===== config.mk =====
export PLATFORM = asap7
export DESIGN_NAME = rob_ret_arb
export DESIGN_NICKNAME = d
export VERILOG_FILES = /design/src/rtl/rob_ret_arb.sv
export SDC_FILE = /design/constraint.sdc
export NUM_CORES = 1
export LEC_CHECK = 0
export ABC_AREA = 1
export BUFFER_PORTS_ARGS = -buffer_cell BUFx2_ASAP7_75t_R
export CAP_MARGIN = 10
export CORE_MARGIN = 3
export CORE_UTILIZATION = 56
export CORNER = TC
export DETAILED_ROUTE_END_ITERATION = 10
export PLACE_DENSITY = 0.95
export SETUP_SLACK_MARGIN = 20.0
export SLEW_MARGIN = 20
export SYNTH_ARGS = -nofsm -noshare
export SYNTH_HDL_FRONTEND = slang
export SYNTH_SLANG_ARGS = --single-unit

===== constraint.sdc =====
# times in ps, capacitances in fF
create_clock -name clk -period 1265 [get_ports clk]
set_input_delay 253 -clock clk [delete_from_list [all_inputs] [get_ports clk]]
set_output_delay 253 -clock clk [all_outputs]
set_load 3 [all_outputs]

===== src/rtl/rob_ret_arb.sv =====
// rob_ret_arb: matches KOB channel heads against bank response heads, round-robin onto one registered return port,
// and flags bank responses that sit unclaimed for STALL_MAX cycles.
module rob_ret_arb #(
    parameter int NCH       = 3,
    parameter int NB        = 4,
    parameter int BW        = $clog2(NB),
    parameter int CW        = 2,
    parameter int DW        = 128,
    parameter int STALL_MAX = 255
) (
    input  logic              clk,
    input  logic              rst,
    input  logic [NCH-1:0]    ch_rob_req_i,
    input  logic [NCH*BW-1:0] ch_rob_bank_id_i,
    output logic [NCH-1:0]    ch_rob_ack_o,
    input  logic [NB-1:0]     bank_rsp_valid_i,
    input  logic [NB*CW-1:0]  bank_rsp_ch_i,
    input  logic [NB*DW-1:0]  bank_rsp_data_i,
    output logic [NB-1:0]     bank_rsp_ready_o,
    output logic              rsp_valid_o,
    input  logic              rsp_ready_i,
    output logic [CW-1:0]     rsp_ch_o,
    output logic [BW-1:0]     rsp_bank_o,
    output logic [DW-1:0]     rsp_data_o,
    output logic [NB-1:0]     err_orphan_o,
    input  logic              err_clr_i
);
    localparam int SW = $clog2(STALL_MAX + 1);

    logic [NCH-1:0] match;
    logic [BW-1:0]  hb [NCH];
    logic [CW-1:0]  bc [NB];
    logic [DW-1:0]  bd [NB];
    logic           slot_free, gnt_v;
    logic [CW-1:0]  gnt_c, k;
    logic [BW-1:0]  gnt_b;

    logic           rsp_valid_q, rsp_valid_d;
    logic [CW-1:0]  rsp_ch_q, rsp_ch_d, rr_q, rr_d;
    logic [BW-1:0]  rsp_bank_q, rsp_bank_d;
    logic [DW-1:0]  rsp_data_q, rsp_data_d;
    logic [NB-1:0]  err_q, err_d;
    logic [SW-1:0]  cnt_q [NB];
    logic [SW-1:0]  cnt_d [NB];

    for (genvar b = 0; b < NB; b++) begin : g_bank
        assign bc[b] = bank_rsp_ch_i[b*CW +: CW];
        assign bd[b] = bank_rsp_data_i[b*DW +: DW];
        // any cycle the head is present but not popped counts toward an orphan
        assign cnt_d[b] = (!bank_rsp_valid_i[b] || bank_rsp_ready_o[b]) ? '0 :
                          (cnt_q[b] == SW'(STALL_MAX)) ? cnt_q[b] : cnt_q[b] + 1'b1;
        assign err_d[b] = (cnt_q[b] == SW'(STALL_MAX)) | (err_q[b] & ~err_clr_i);
    end

    // owner ids >= NCH can never equal a channel index, so they never match
    for (genvar c = 0; c < NCH; c++) begin : g_ch
        assign hb[c]    = ch_rob_bank_id_i[c*BW +: BW];
        assign match[c] = ch_rob_req_i[c] & bank_rsp_valid_i[hb[c]] & (bc[hb[c]] == CW'(c));
    end

    assign slot_free = ~rsp_valid_q | rsp_ready_i;

    always_comb begin
        gnt_v = 1'b0;
        gnt_c = '0;
        k     = '0;
        for (int i = 0; i < NCH; i++) begin
            k = CW'((32'(rr_q) + 32'(i)) % NCH);
            if (slot_free && !gnt_v && match[k]) begin
                gnt_v = 1'b1;
                gnt_c = k;
            end
        end
    end

    assign gnt_b            = hb[gnt_c];
    assign ch_rob_ack_o     = gnt_v ? NCH'(1) << gnt_c : '0;
    assign bank_rsp_ready_o = gnt_v ? NB'(1) << gnt_b : '0;

    assign rsp_valid_d = gnt_v | (rsp_valid_q & ~rsp_ready_i);
    assign rsp_ch_d    = gnt_v ? gnt_c : rsp_ch_q;
    assign rsp_bank_d  = gnt_v ? gnt_b : rsp_bank_q;
    assign rsp_data_d  = gnt_v ? bd[gnt_b] : rsp_data_q;
    assign rr_d        = gnt_v ? ((gnt_c == CW'(NCH - 1)) ? '0 : gnt_c + 1'b1) : rr_q;

    always_ff @(posedge clk or posedge rst) begin
        if (rst) begin
            rsp_valid_q <= 1'b0;
            rsp_ch_q    <= '0;
            rsp_bank_q  <= '0;
            rsp_data_q  <= '0;
            rr_q        <= '0;
            err_q       <= '0;
            for (int b = 0; b < NB; b++) cnt_q[b] <= '0;
        end else begin
            rsp_valid_q <= rsp_valid_d;
            rsp_ch_q    <= rsp_ch_d;
            rsp_bank_q  <= rsp_bank_d;
            rsp_data_q  <= rsp_data_d;
            rr_q        <= rr_d;
            err_q       <= err_d;
            for (int b = 0; b < NB; b++) cnt_q[b] <= cnt_d[b];
        end
    end

    assign rsp_valid_o  = rsp_valid_q;
    assign rsp_ch_o     = rsp_ch_q;
    assign rsp_bank_o   = rsp_bank_q;
    assign rsp_data_o   = rsp_data_q;
    assign err_orphan_o = err_q;
endmodule


==> results_dict.tcl, run 1 <==
set metrics [dict create \
    pwr-share-clk_pct 9.5 \
    clkSinkCount 170 \
    wirelength_um 8020 \
    placementRows 72 \
    synthToLayoutAreaGrowth_pct 27.5 \
    pre_cts_ws_ps 296 \
    ant_nets 0 \
    fin_nets 3116 \
    ys.warnings.count 1 \
    p_comb_share_pct 70.2 \
    grt_first_pass_wirelength_um 11400 \
    crit_slowest_cell "BUFx24" \
    worst-setup-path-type "input port to primary output" \
    fmax_ghz 1.03 \
    setup_tns_ps 0 \
    fin_ws_ps 291 \
    grt_max_degree 130 \
    finalCriticalPeriod_ps 974 \
    ir_worst_vdd_mv 2.60 \
    power_density_nw_per_um2 5130 \
    drive_above_1_share_pct 36.8 \
    synthCells 1825 \
    worstMarginPinSlew_ps 323 \
    clock_path_buffers 2 \
    worstPathRequired_ps 1012 \
    finalMaxSlewViolations 6 \
    antenna_cells 0 \
    cts_buffers 17 \
    sw_frac_of_total_pct 51.7 \
    synth_area_sq_um 222 \
    wl_per_cell_um 2.93 \
    crit_buf_inv 5 \
    grt_usage_pct 13.8 \
    hold_class "flop to flop" \
    ys_async_sr_fraction_pct 100 \
    whs_ps 60.8 \
    viasPerCell 7.20 \
    ys_ff_latch 170 \
    initial_core_util_pct 57.5 \
    p_sw_uw 751 \
    cpLargestDelayFamily "simple AND/OR/NAND/NOR gates" \
    cts_root_buffer "BUFx4" \
    r2r_slack_ps 506 \
    seq_power_share_pct 20.3 \
    status "finished with violations" \
    postCtsHoldBufs 0 \
    num_io_pins 681 \
    grt_pass1_vias 18700 \
    num_vias 19700 \
    grt_overflow 0 \
    rsz0062_at_grt "no" \
    core_area_sq_um 386 \
    seq_area_frac_synth_pct 29.0 \
    crit_path_max_fanout 62 \
    holdCritStartpoint "cnt_q[23]" \
    drtIter0Drc 382 \
    clock_latency_ps 87 \
    dr.pass1.iters 4 \
    violations "max-slew violations" \
    drc_errors 0 \
    cp-end-kind "primary output" \
    ctsResizeCount 0 \
    cts_tree "built" \
    max_slew_margin_pct -1.00 \
    slowest_delay_ps 46 \
    die_h_um 25.9 \
    synth-main-ff-cell "DFFASRHQNx1" \
    max_cap_violations 0 \
    leakagePower_nw 202 \
    synth_cell_type_count 34 \
    postCtsSetupBuffers 0 \
    place.gp.congestion 0.615 \
    die_area_sq_um 672 \
    htree_levels 4 \
    r2r_start "rr_q[0]" \
    cp_data_arrival_time_ps 721 \
    finalCritPeriodShare_pct 77.0 \
    p_int_uw 702 \
    avgSynthCellArea_sq_um 0.122 \
    hold_violations 0 \
    skew_ps 5.61 \
    fin_util_pct 73.3 \
    worstSetupStartpoint "ch_rob_bank_id_i[2]" \
    path_clk_slew_ps 19 \
    hpwl_um 6680 \
    start_kind "input port" \
    cp_cell_sequence "BUFx2, INVx1, NOR2x1, AOI21x1, AOI21x1, NAND3x1, NAND3x2, NOR3x1, NAND2x1, AND3x1, BUFx6f, BUFx24, NOR2x1, AND2x2, BUFx2" \
    die_width_um 25.9 \
    port_buffers 680 \
    finalSetupViolCount 0 \
]
-- layout make-up --
| cell class | count | area [sq um] |
|---|---|---|
| clock inverter | 15 | 2.77 |
| clock buffer | 17 | 3.37 |
| inverter | 196 | 8.78 |
| tie | 170 | 7.44 |
| multi-input combinational | 1318 | 137 |
| sequential | 170 | 64.4 |
| timing repair buffer | 706 | 54.9 |
| tap | 144 | 4.20 |
| fill | 1801 | 103 |
-- power groups by stage --
| stage | clock [mW] | sequential [mW] | combinational [mW] |
|---|---|---|---|
| after floorplan | 0 | 0.292 | 0.823 |
| after global placement | 0 | 0.296 | 0.987 |
| after detailed placement | 0 | 0.298 | 1.00 |
| after CTS | 0.138 | 0.295 | 1.00 |
| after global routing | 0.144 | 0.299 | 1.06 |
| final | 0.138 | 0.295 | 1.02 |
-- cell families after synthesis --
| family | synth area share [%] |
|---|---|
| AO/OA/AOI/OAI | 34.1 |
| AND/OR/NAND/NOR | 26.6 |
| buffers and inverters | 9.12 |
| flip-flops | 29.0 |
| XOR/XNOR | 1.16 |
| other | 0.0197 |
-- final timing paths --
kind                                        to  depth (start not counted)
max                        bank_rsp_ready_o[1]                         15
max in group asynchronous          rsp_valid_o                          4
min in group asynchronous       rsp_data_o[34]                          2
min                                  cnt_q[23]                          1
min reg2reg                          cnt_q[23]                          1
max reg2reg                     rsp_data_o[89]                         17
-- cells in the final DEF, fill, tap and decap left out, types with 4 or more instances in the layout --
cell | Yosys | routed
BUFx24 | 0 | 7
TIEHIx1 | 1 | 170
AND3x1 | 8 | 8
OA21x2 | 4 | 4
DFFASRHQNx1 | 170 | 170
BUFx3 | 21 | 11
AO21x1 | 16 | 16
AND2x2 | 181 | 181
AOI21x1 | 405 | 405
BUFx2 | 100 | 680
BUFx6f | 11 | 5
NOR3x1 | 10 | 10
BUFx10 | 0 | 19
XOR2x2 | 13 | 13
INVx1 | 192 | 190
OAI21x1 | 223 | 223
NAND3x1 | 12 | 12
NAND2x1 | 237 | 237
NOR2x1 | 189 | 189
-- stage by stage --
stage / instance area [sq um] / std cells / power, mW
3_3_place_gp: 274 / 2697 / 1.28
4_1_cts: 280 / 2729 / 1.44
2_1_floorplan: 230 / 1994 / 1.12
5_1_grt: 283 / 2736 / 1.51
3_5_place_dp: 274 / 2697 / 1.30
6_report: 283 / 2736 / 1.45
-- layer usage --
metal | track usage, % | wire [um]
M3 | 23.6 | 3290
M5 | 12.1 | 1220
M2 | 23.9 | 2030
M7 | 0 | 0
M6 | 0 | 8
M4 | 9.62 | 1470
-- flip-flops by register name, indices dropped and copies added (netlist names) --
signal and flops:
cnt_q 32, err_orphan_o 4, rr_q 1, rsp_bank_o 2
rsp_ch_o 2, rsp_data_o 128, rsp_valid_o 1
-- worst reg2reg max path, stage delays in order, from the launching register on --
cell and delay (ps):
DFFASRHQNx1 69, INVx1 19, NOR2x1 37, NOR2x2 35
NAND3x1 33, NAND3x2 22, NOR3x1 31, NAND3x1 21
NAND2x2 26, AND2x2 31, BUFx10 22, BUFx24 27
BUFx24 86, BUFx3 158, OAI21x1 55, AOI21x1 18
NOR2x1 26, AOI21x1 16
-- synthesized netlist by cell type, types with 4 or more instances --
library cell  count  area share (%)
NOR3x1           10            0.72
OAI21x1         223              12
AO21x1           16            0.63
XOR2x2           13            0.94
OA21x2            4            0.18
AND3x1            8            0.32
NAND2x1         237             9.3
INVx2             4            0.11
BUFx6f           11            0.72
BUFx2           100             3.3
NOR2x1          189             7.4
NAND3x1          12            0.87
INVx1           192             3.8
DFFASRHQNx1     170              29
AND2x2          181             7.1
AOI21x1         405              21
BUFx3            21            0.83
Power figures use the tool's default switching activity.
==> run 2, diff against run 1 <==
--- a/config.mk
+++ b/config.mk
@@ -9,10 +9,10 @@
 export BUFFER_PORTS_ARGS = -buffer_cell BUFx2_ASAP7_75t_R
 export CAP_MARGIN = 10
 export CORE_MARGIN = 3
-export CORE_UTILIZATION = 56
+export CORE_UTILIZATION = 47
 export CORNER = TC
 export DETAILED_ROUTE_END_ITERATION = 10
-export PLACE_DENSITY = 0.95
+export PLACE_DENSITY = 0.88
 export SETUP_SLACK_MARGIN = 20.0
 export SLEW_MARGIN = 20
 export SYNTH_ARGS = -nofsm -noshare
==> constraint.sdc (replaced) <==
# times in ps, capacitances in fF
create_clock -name clk -period 840 [get_ports clk]
set_input_delay 168 -clock clk [delete_from_list [all_inputs] [get_ports clk]]
set_output_delay 168 -clock clk [all_outputs]
set_load 3 [all_outputs]
==> run 2 against run 1 <==
Compared with the run above: the run now ends clean; worst hold slack worse by 2.5 ps; register-to-register slack worse by 330 ps; global-route usage is 1.6 points lower; worst setup slack worse by 210 ps; largest power group unchanged.
==> results_dict.tcl, run 2 (same netlist as run 1, synthesis figures left out) <==
set metrics [dict create \
    status "finished clean" \
    clock_path_buffers 2 \
    placementRows 79 \
    globalRoutem3Util_pct 20.2 \
    hold_violations 0 \
    hold_class "flop to flop" \
    ir_worst_vdd_mv 5.84 \
    num_vias 19800 \
    grt_overflow 0 \
    nFillCells 2257 \
    layout_commonest_cell "BUFx2" \
    fin_util_pct 61.7 \
    path_clk_slew_ps 14 \
    core_area_sq_um 463 \
    die_area_sq_um 770 \
    finalMaxSlewViolations 0 \
    initial_core_util_pct 48.0 \
    rsz0062_at_grt "no" \
    whs_ps 58.4 \
    finalCriticalPeriod_ps 763 \
    r2r_slack_ps 171 \
    cts_tree "built" \
    dr.pass1.iters 5 \
    power_mw 2.26 \
    wirelength_um 8080 \
    hpwl_um 6770 \
    slowest_delay_ps 41 \
    holdPathEnd "cnt_q[14]" \
    fin_nets 3125 \
    clock_latency_ps 82 \
    reg2reg_depth 15 \
    grt_usage_pct 12.2 \
    largest_reg_flops 128 \
    grt_first_pass_wirelength_um 11400 \
    grt_pass1_vias 18500 \
    max_slew_margin_pct 10.3 \
    grt_max_degree 105 \
    place.gp.congestion 0.622 \
    ant_nets 0 \
    setup_tns_ps 0 \
    regArea_sq_um 64.4 \
    postCtsHoldBufs 0 \
    crit_slowest_cell "AOI21x1" \
    synthToLayoutAreaGrowth_pct 28.6 \
    die_width_um 27.7 \
    r2r_end "rsp_data_o[121]" \
    crit_top_cell "AOI21x1" \
    drive_above_1_share_pct 37.0 \
    drc_errors 0 \
    worst-setup-path-type "input port to primary output" \
    m4_usage_pct 9.32 \
    leakagePower_nw 205 \
    worstPathRequired_ps 672 \
    grt_util_m2_pct 21.5 \
    port_buffers 680 \
    wl_per_cell_um 2.93 \
    skew_ps 7.16 \
    drtIter0Drc 427 \
    cp_cell_sequence "BUFx2, INVx1, NOR2x1, AOI21x1, AOI21x1, NAND3x1, NAND3x2, NOR3x1, NAND3x1, NAND2x2, INVx2, NAND2x1, AOI21x1, INVx6, AND2x2, BUFx2" \
    cts_root_buffer "BUFx8" \
    multi_input_area_sq_um 137 \
    cts_buffers 17 \
    gr-max-usage-layer "M2" \
    max_cap_violations 0 \
    power_density_nw_per_um2 7910 \
    start_kind "input port" \
    r2r_start "rr_q[0]" \
    ctsResizeCount 0 \
    fmax_ghz 1.31 \
    finalCritPeriodShare_pct 90.9 \
    final_cell_mix "BUFx2 (681), AOI21x1 (405), NAND2x1 (237)" \
    viasPerCell 7.16 \
    die_h_um 27.7 \
    num_io_pins 681 \
    antenna_cells 0 \
    postCtsSetupBuffers 0 \
    worstMarginPinSlew_ps 287 \
    htree_levels 4 \
    clkSinkCount 170 \
    hold_depth 1 \
    finalSetupViolCount 0 \
    crit_path_max_fanout 26 \
    cp_data_arrival_time_ps 595 \
    cp-end-kind "primary output" \
    holdCritStartpoint "cnt_q[15]" \
]
-- run 2: cell types whose count changed in the layout (fill, tap and decap cells not counted) --
| cell | previous run | this run |
|---|---|---|
| BUFx3 | 11 | 14 |
| BUFx10 | 19 | 8 |
| CKINVDCx6p67 | 1 | 3 |
| BUFx6f | 5 | 11 |
| BUFx16f | 0 | 16 |
| CKINVDCx5p33 | 2 | 0 |
| INVx6 | 3 | 4 |
| BUFx8 | 0 | 1 |
| CKINVDCx8 | 2 | 0 |
| BUFx4 | 1 | 0 |
| INVx8 | 3 | 0 |
| BUFx24 | 7 | 4 |
| BUFx2 | 680 | 681 |
| INVx3 | 1 | 2 |
-- run 2: cell type report --
| cell class | count | share of cell area, % |
|---|---|---|
| clock inverter | 12 | 0.679 |
| tie | 170 | 2.60 |
| sequential | 170 | 22.6 |
| tap | 158 | 1.61 |
| inverter | 196 | 3.07 |
| timing repair buffer | 715 | 19.4 |
| multi-input combinational | 1318 | 48.1 |
| clock buffer | 20 | 2.03 |
-- run 2: worst max-delay path by stage --
stage,endpoint,slack [ps],from,cells after the start
2_1_floorplan,bank_rsp_ready_o[3],137,ch_rob_bank_id_i[0],15
3_3_place_gp,bank_rsp_ready_o[1],96,ch_rob_bank_id_i[2],16
3_5_place_dp,bank_rsp_ready_o[1],84,ch_rob_bank_id_i[2],16
4_1_cts,bank_rsp_ready_o[1],83,ch_rob_bank_id_i[2],16
5_1_grt,bank_rsp_ready_o[1],63,ch_rob_bank_id_i[2],16
6_report,bank_rsp_ready_o[1],77,ch_rob_bank_id_i[2],16
-- run 2: power breakdown --
part | internal [mW] | leakage (nW) | switching [mW]
registers | 0.387 | 30.1 | 0.0584
logic | 0.581 | 164 | 0.964
clock network | 0.155 | 10.7 | 0.115
total | 1.12 | 205 | 1.14
-- run 2: metal layers --
layer	up-vias	wire, um
M7	-	0
M4	514	1550
M2	10300	2120
M6	0	4
M1	7203	-
M3	1739	3190
M5	4	1210
-- run 2: critical path, delay by kind of cell --
family / cells / cell delay [ps]
simple gates: 8 / 214
buf+inv: 5 / 123
compound gates: 3 / 79
-- run 2: per-stage QoR --
step | cells | setup slack, ps | area (sq um)
2_1_floorplan | 1994 | 137 | 230
3_5_place_dp | 2723 | 84.4 | 276
5_1_grt | 2759 | 63.1 | 286
6_report | 2759 | 76.9 | 286
4_1_cts | 2755 | 83.1 | 284
3_3_place_gp | 2723 | 96.2 | 276
==> run 3, diff against run 2 <==
--- a/config.mk
+++ b/config.mk
@@ -12,6 +12,7 @@
 export CORE_UTILIZATION = 47
 export CORNER = TC
 export DETAILED_ROUTE_END_ITERATION = 10
+export MAX_ROUTING_LAYER = M5
 export PLACE_DENSITY = 0.88
 export SETUP_SLACK_MARGIN = 20.0
 export SLEW_MARGIN = 20
==> run 3 against run 2 <==
Compared with the run above: die area is the same; register-to-register slack lost 37 ps; worst hold slack gained 2.2 ps; sequential share of layout area shrank 0.088 points; global-route usage grew 3.6 points; utilization grew 0.24 points; worst setup slack lost 0.22 ps; wire length is essentially flat; non-clock buffer count shrank 3; sequential power is essentially flat.
==> results_dict.tcl, run 3 (same netlist as run 1, synthesis figures left out) <==
set metrics [dict create \
    final_cell_mix "BUFx2 (680), AOI21x1 (405), NAND2x1 (237)" \
    ctsResizeCount 0 \
    dp.cells 2717 \
    path_clk_slew_ps 18 \
    cts_tree "built" \
    wl_m3_um 3440 \
    wl_m2_um 2340 \
    hold_violations 0 \
    grt_pass1_vias 18500 \
    nFillCells 2271 \
    finalCriticalPeriod_ps 763 \
    leakagePower_nw 207 \
    fin_nets 3122 \
    power_density_nw_per_um2 7930 \
    stdcell_count 2756 \
    skew_ps 6.89 \
    synthToLayoutAreaGrowth_pct 29.1 \
    postCtsHoldBufs 0 \
    ant_nets 0 \
    wl_per_cell_um 2.93 \
    grt_overflow 0 \
    max_slew_margin_pct 6.63 \
    grt_first_pass_wirelength_um 11400 \
    wl_m4_um 1340 \
    num_io_pins 681 \
    postCtsSetupBuffers 0 \
    clkSinkCount 170 \
    drive_above_1_share_pct 37.0 \
    num_vias 19700 \
    cts_buffers 17 \
    regArea_sq_um 64.4 \
    rsz0062_at_grt "no" \
    die_h_um 27.7 \
    finalCritPeriodShare_pct 90.9 \
    antenna_cells 0 \
    cp_data_arrival_time_ps 595 \
    die_area_sq_um 770 \
    worst-setup-path-type "input port to primary output" \
    cp-end-kind "primary output" \
    place.gp.congestion 0.695 \
    dr.pass1.iters 4 \
    multi_input_area_sq_um 137 \
    clock_latency_ps 82 \
    finalSetupViolCount 0 \
    htree_levels 4 \
    core_area_sq_um 463 \
    worstPathRequired_ps 672 \
    wirelength_um 8080 \
    setup_tns_ps 0 \
    finalMaxSlewViolations 0 \
    grt_max_degree 108 \
    hold_class "flop to flop" \
    cts_root_buffer "BUFx8" \
    crit_path_max_fanout 32 \
    drtIter0Drc 472 \
    die_width_um 27.7 \
    hpwl_um 6670 \
    viasPerCell 7.14 \
    status "finished clean" \
    initial_core_util_pct 48.0 \
    max_cap_violations 0 \
    largest_reg_flops 128 \
    ir_worst_vdd_mv 5.86 \
    placementRows 79 \
    layout_commonest_cell "BUFx2" \
    port_buffers 680 \
    start_kind "input port" \
    fmax_ghz 1.31 \
    worstMarginPinSlew_ps 299 \
    clock_path_buffers 2 \
    grt_usage_pct 15.7 \
    drc_errors 0 \
]
run 3: cell types whose count changed in the layout (fill, tap and decap cells not counted), moves of 2 or more:
cell,before,now
BUFx3,14,8
CKINVDCx6p67,3,0
INVx8,0,3
BUFx10,8,6
BUFx24,4,6
CKINVDCx10,0,2
CKINVDCx5p33,0,2
run 3: worst paths after layout:
path                                startpoint  slack [ps]  cells past startpoint             endpoint
max                        ch_rob_bank_id_i[2]          77                     16  bank_rsp_ready_o[1]
min                                  cnt_q[23]          61                      1            cnt_q[23]
max reg2reg                            rr_q[0]         135                     16       rsp_data_o[88]
min reg2reg                          cnt_q[23]          61                      1            cnt_q[23]
max in group asynchronous                  rst         538                      3      rsp_data_o[121]
min in group asynchronous                  rst         107                      2       rsp_data_o[56]
run 3: area by class of cell:
class / count / area share [%]
Clock inverter: 14 / 0.940
Tie cell: 170 / 2.59
Timing Repair Buffer: 712 / 19.5
Clock buffer: 18 / 1.91
Inverter: 196 / 3.06
Tap cell: 158 / 1.61
Multi-Input combinational cell: 1318 / 47.9
Sequential cell: 170 / 22.5
run 3: layer usage:
layer | up-vias | GRT usage [%] | part of all wire, %
M1 | 7197 | - | -
M2 | 10300 | 23.2 | 29
M3 | 1683 | 21.9 | 43
M4 | 495 | 7.51 | 17
M5 | 0 | 7.54 | 12
M6 | 0 | - | 0
M7 | - | - | 0
run 3: power breakdown:
| group | leakage, nW | switching (mW) | internal (mW) | total (mW) |
|---|---|---|---|---|
| Combinational | 166 | 0.965 | 0.588 | 1.55 |
| Sequential | 30.1 | 0.0584 | 0.387 | 0.445 |
| Clock | 11.0 | 0.124 | 0.152 | 0.276 |
run 3: through the flow:
step / hold WS, ps / util [%] / setup slack (ps) / cell area, sq um / power [mW]
floorplan: 58.5 / - / 137 / 230 / 1.68
global placement: 60.2 / 59.6 / 91.1 / 276 / 1.95
detailed placement: 61.6 / 59.6 / 80.6 / 276 / 1.97
CTS: 61.1 / 61.3 / 81.0 / 284 / 2.24
global route: 62.7 / 62.0 / 59.0 / 287 / 2.36
finish: 60.6 / 62.0 / 76.6 / 287 / 2.27
run 3: critical path, stage by stage:
cell	delay, ps
BUFx2	24
INVx1	18
NOR2x1	14
AOI21x1	11
AOI21x1	25
NAND3x1	22
NAND3x2	31
NOR3x1	33
NAND3x1	38
NAND2x2	25
INVx2	15
NAND2x1	11
AOI21x1	37
INVx6	38
AND2x2	41
BUFx2	24
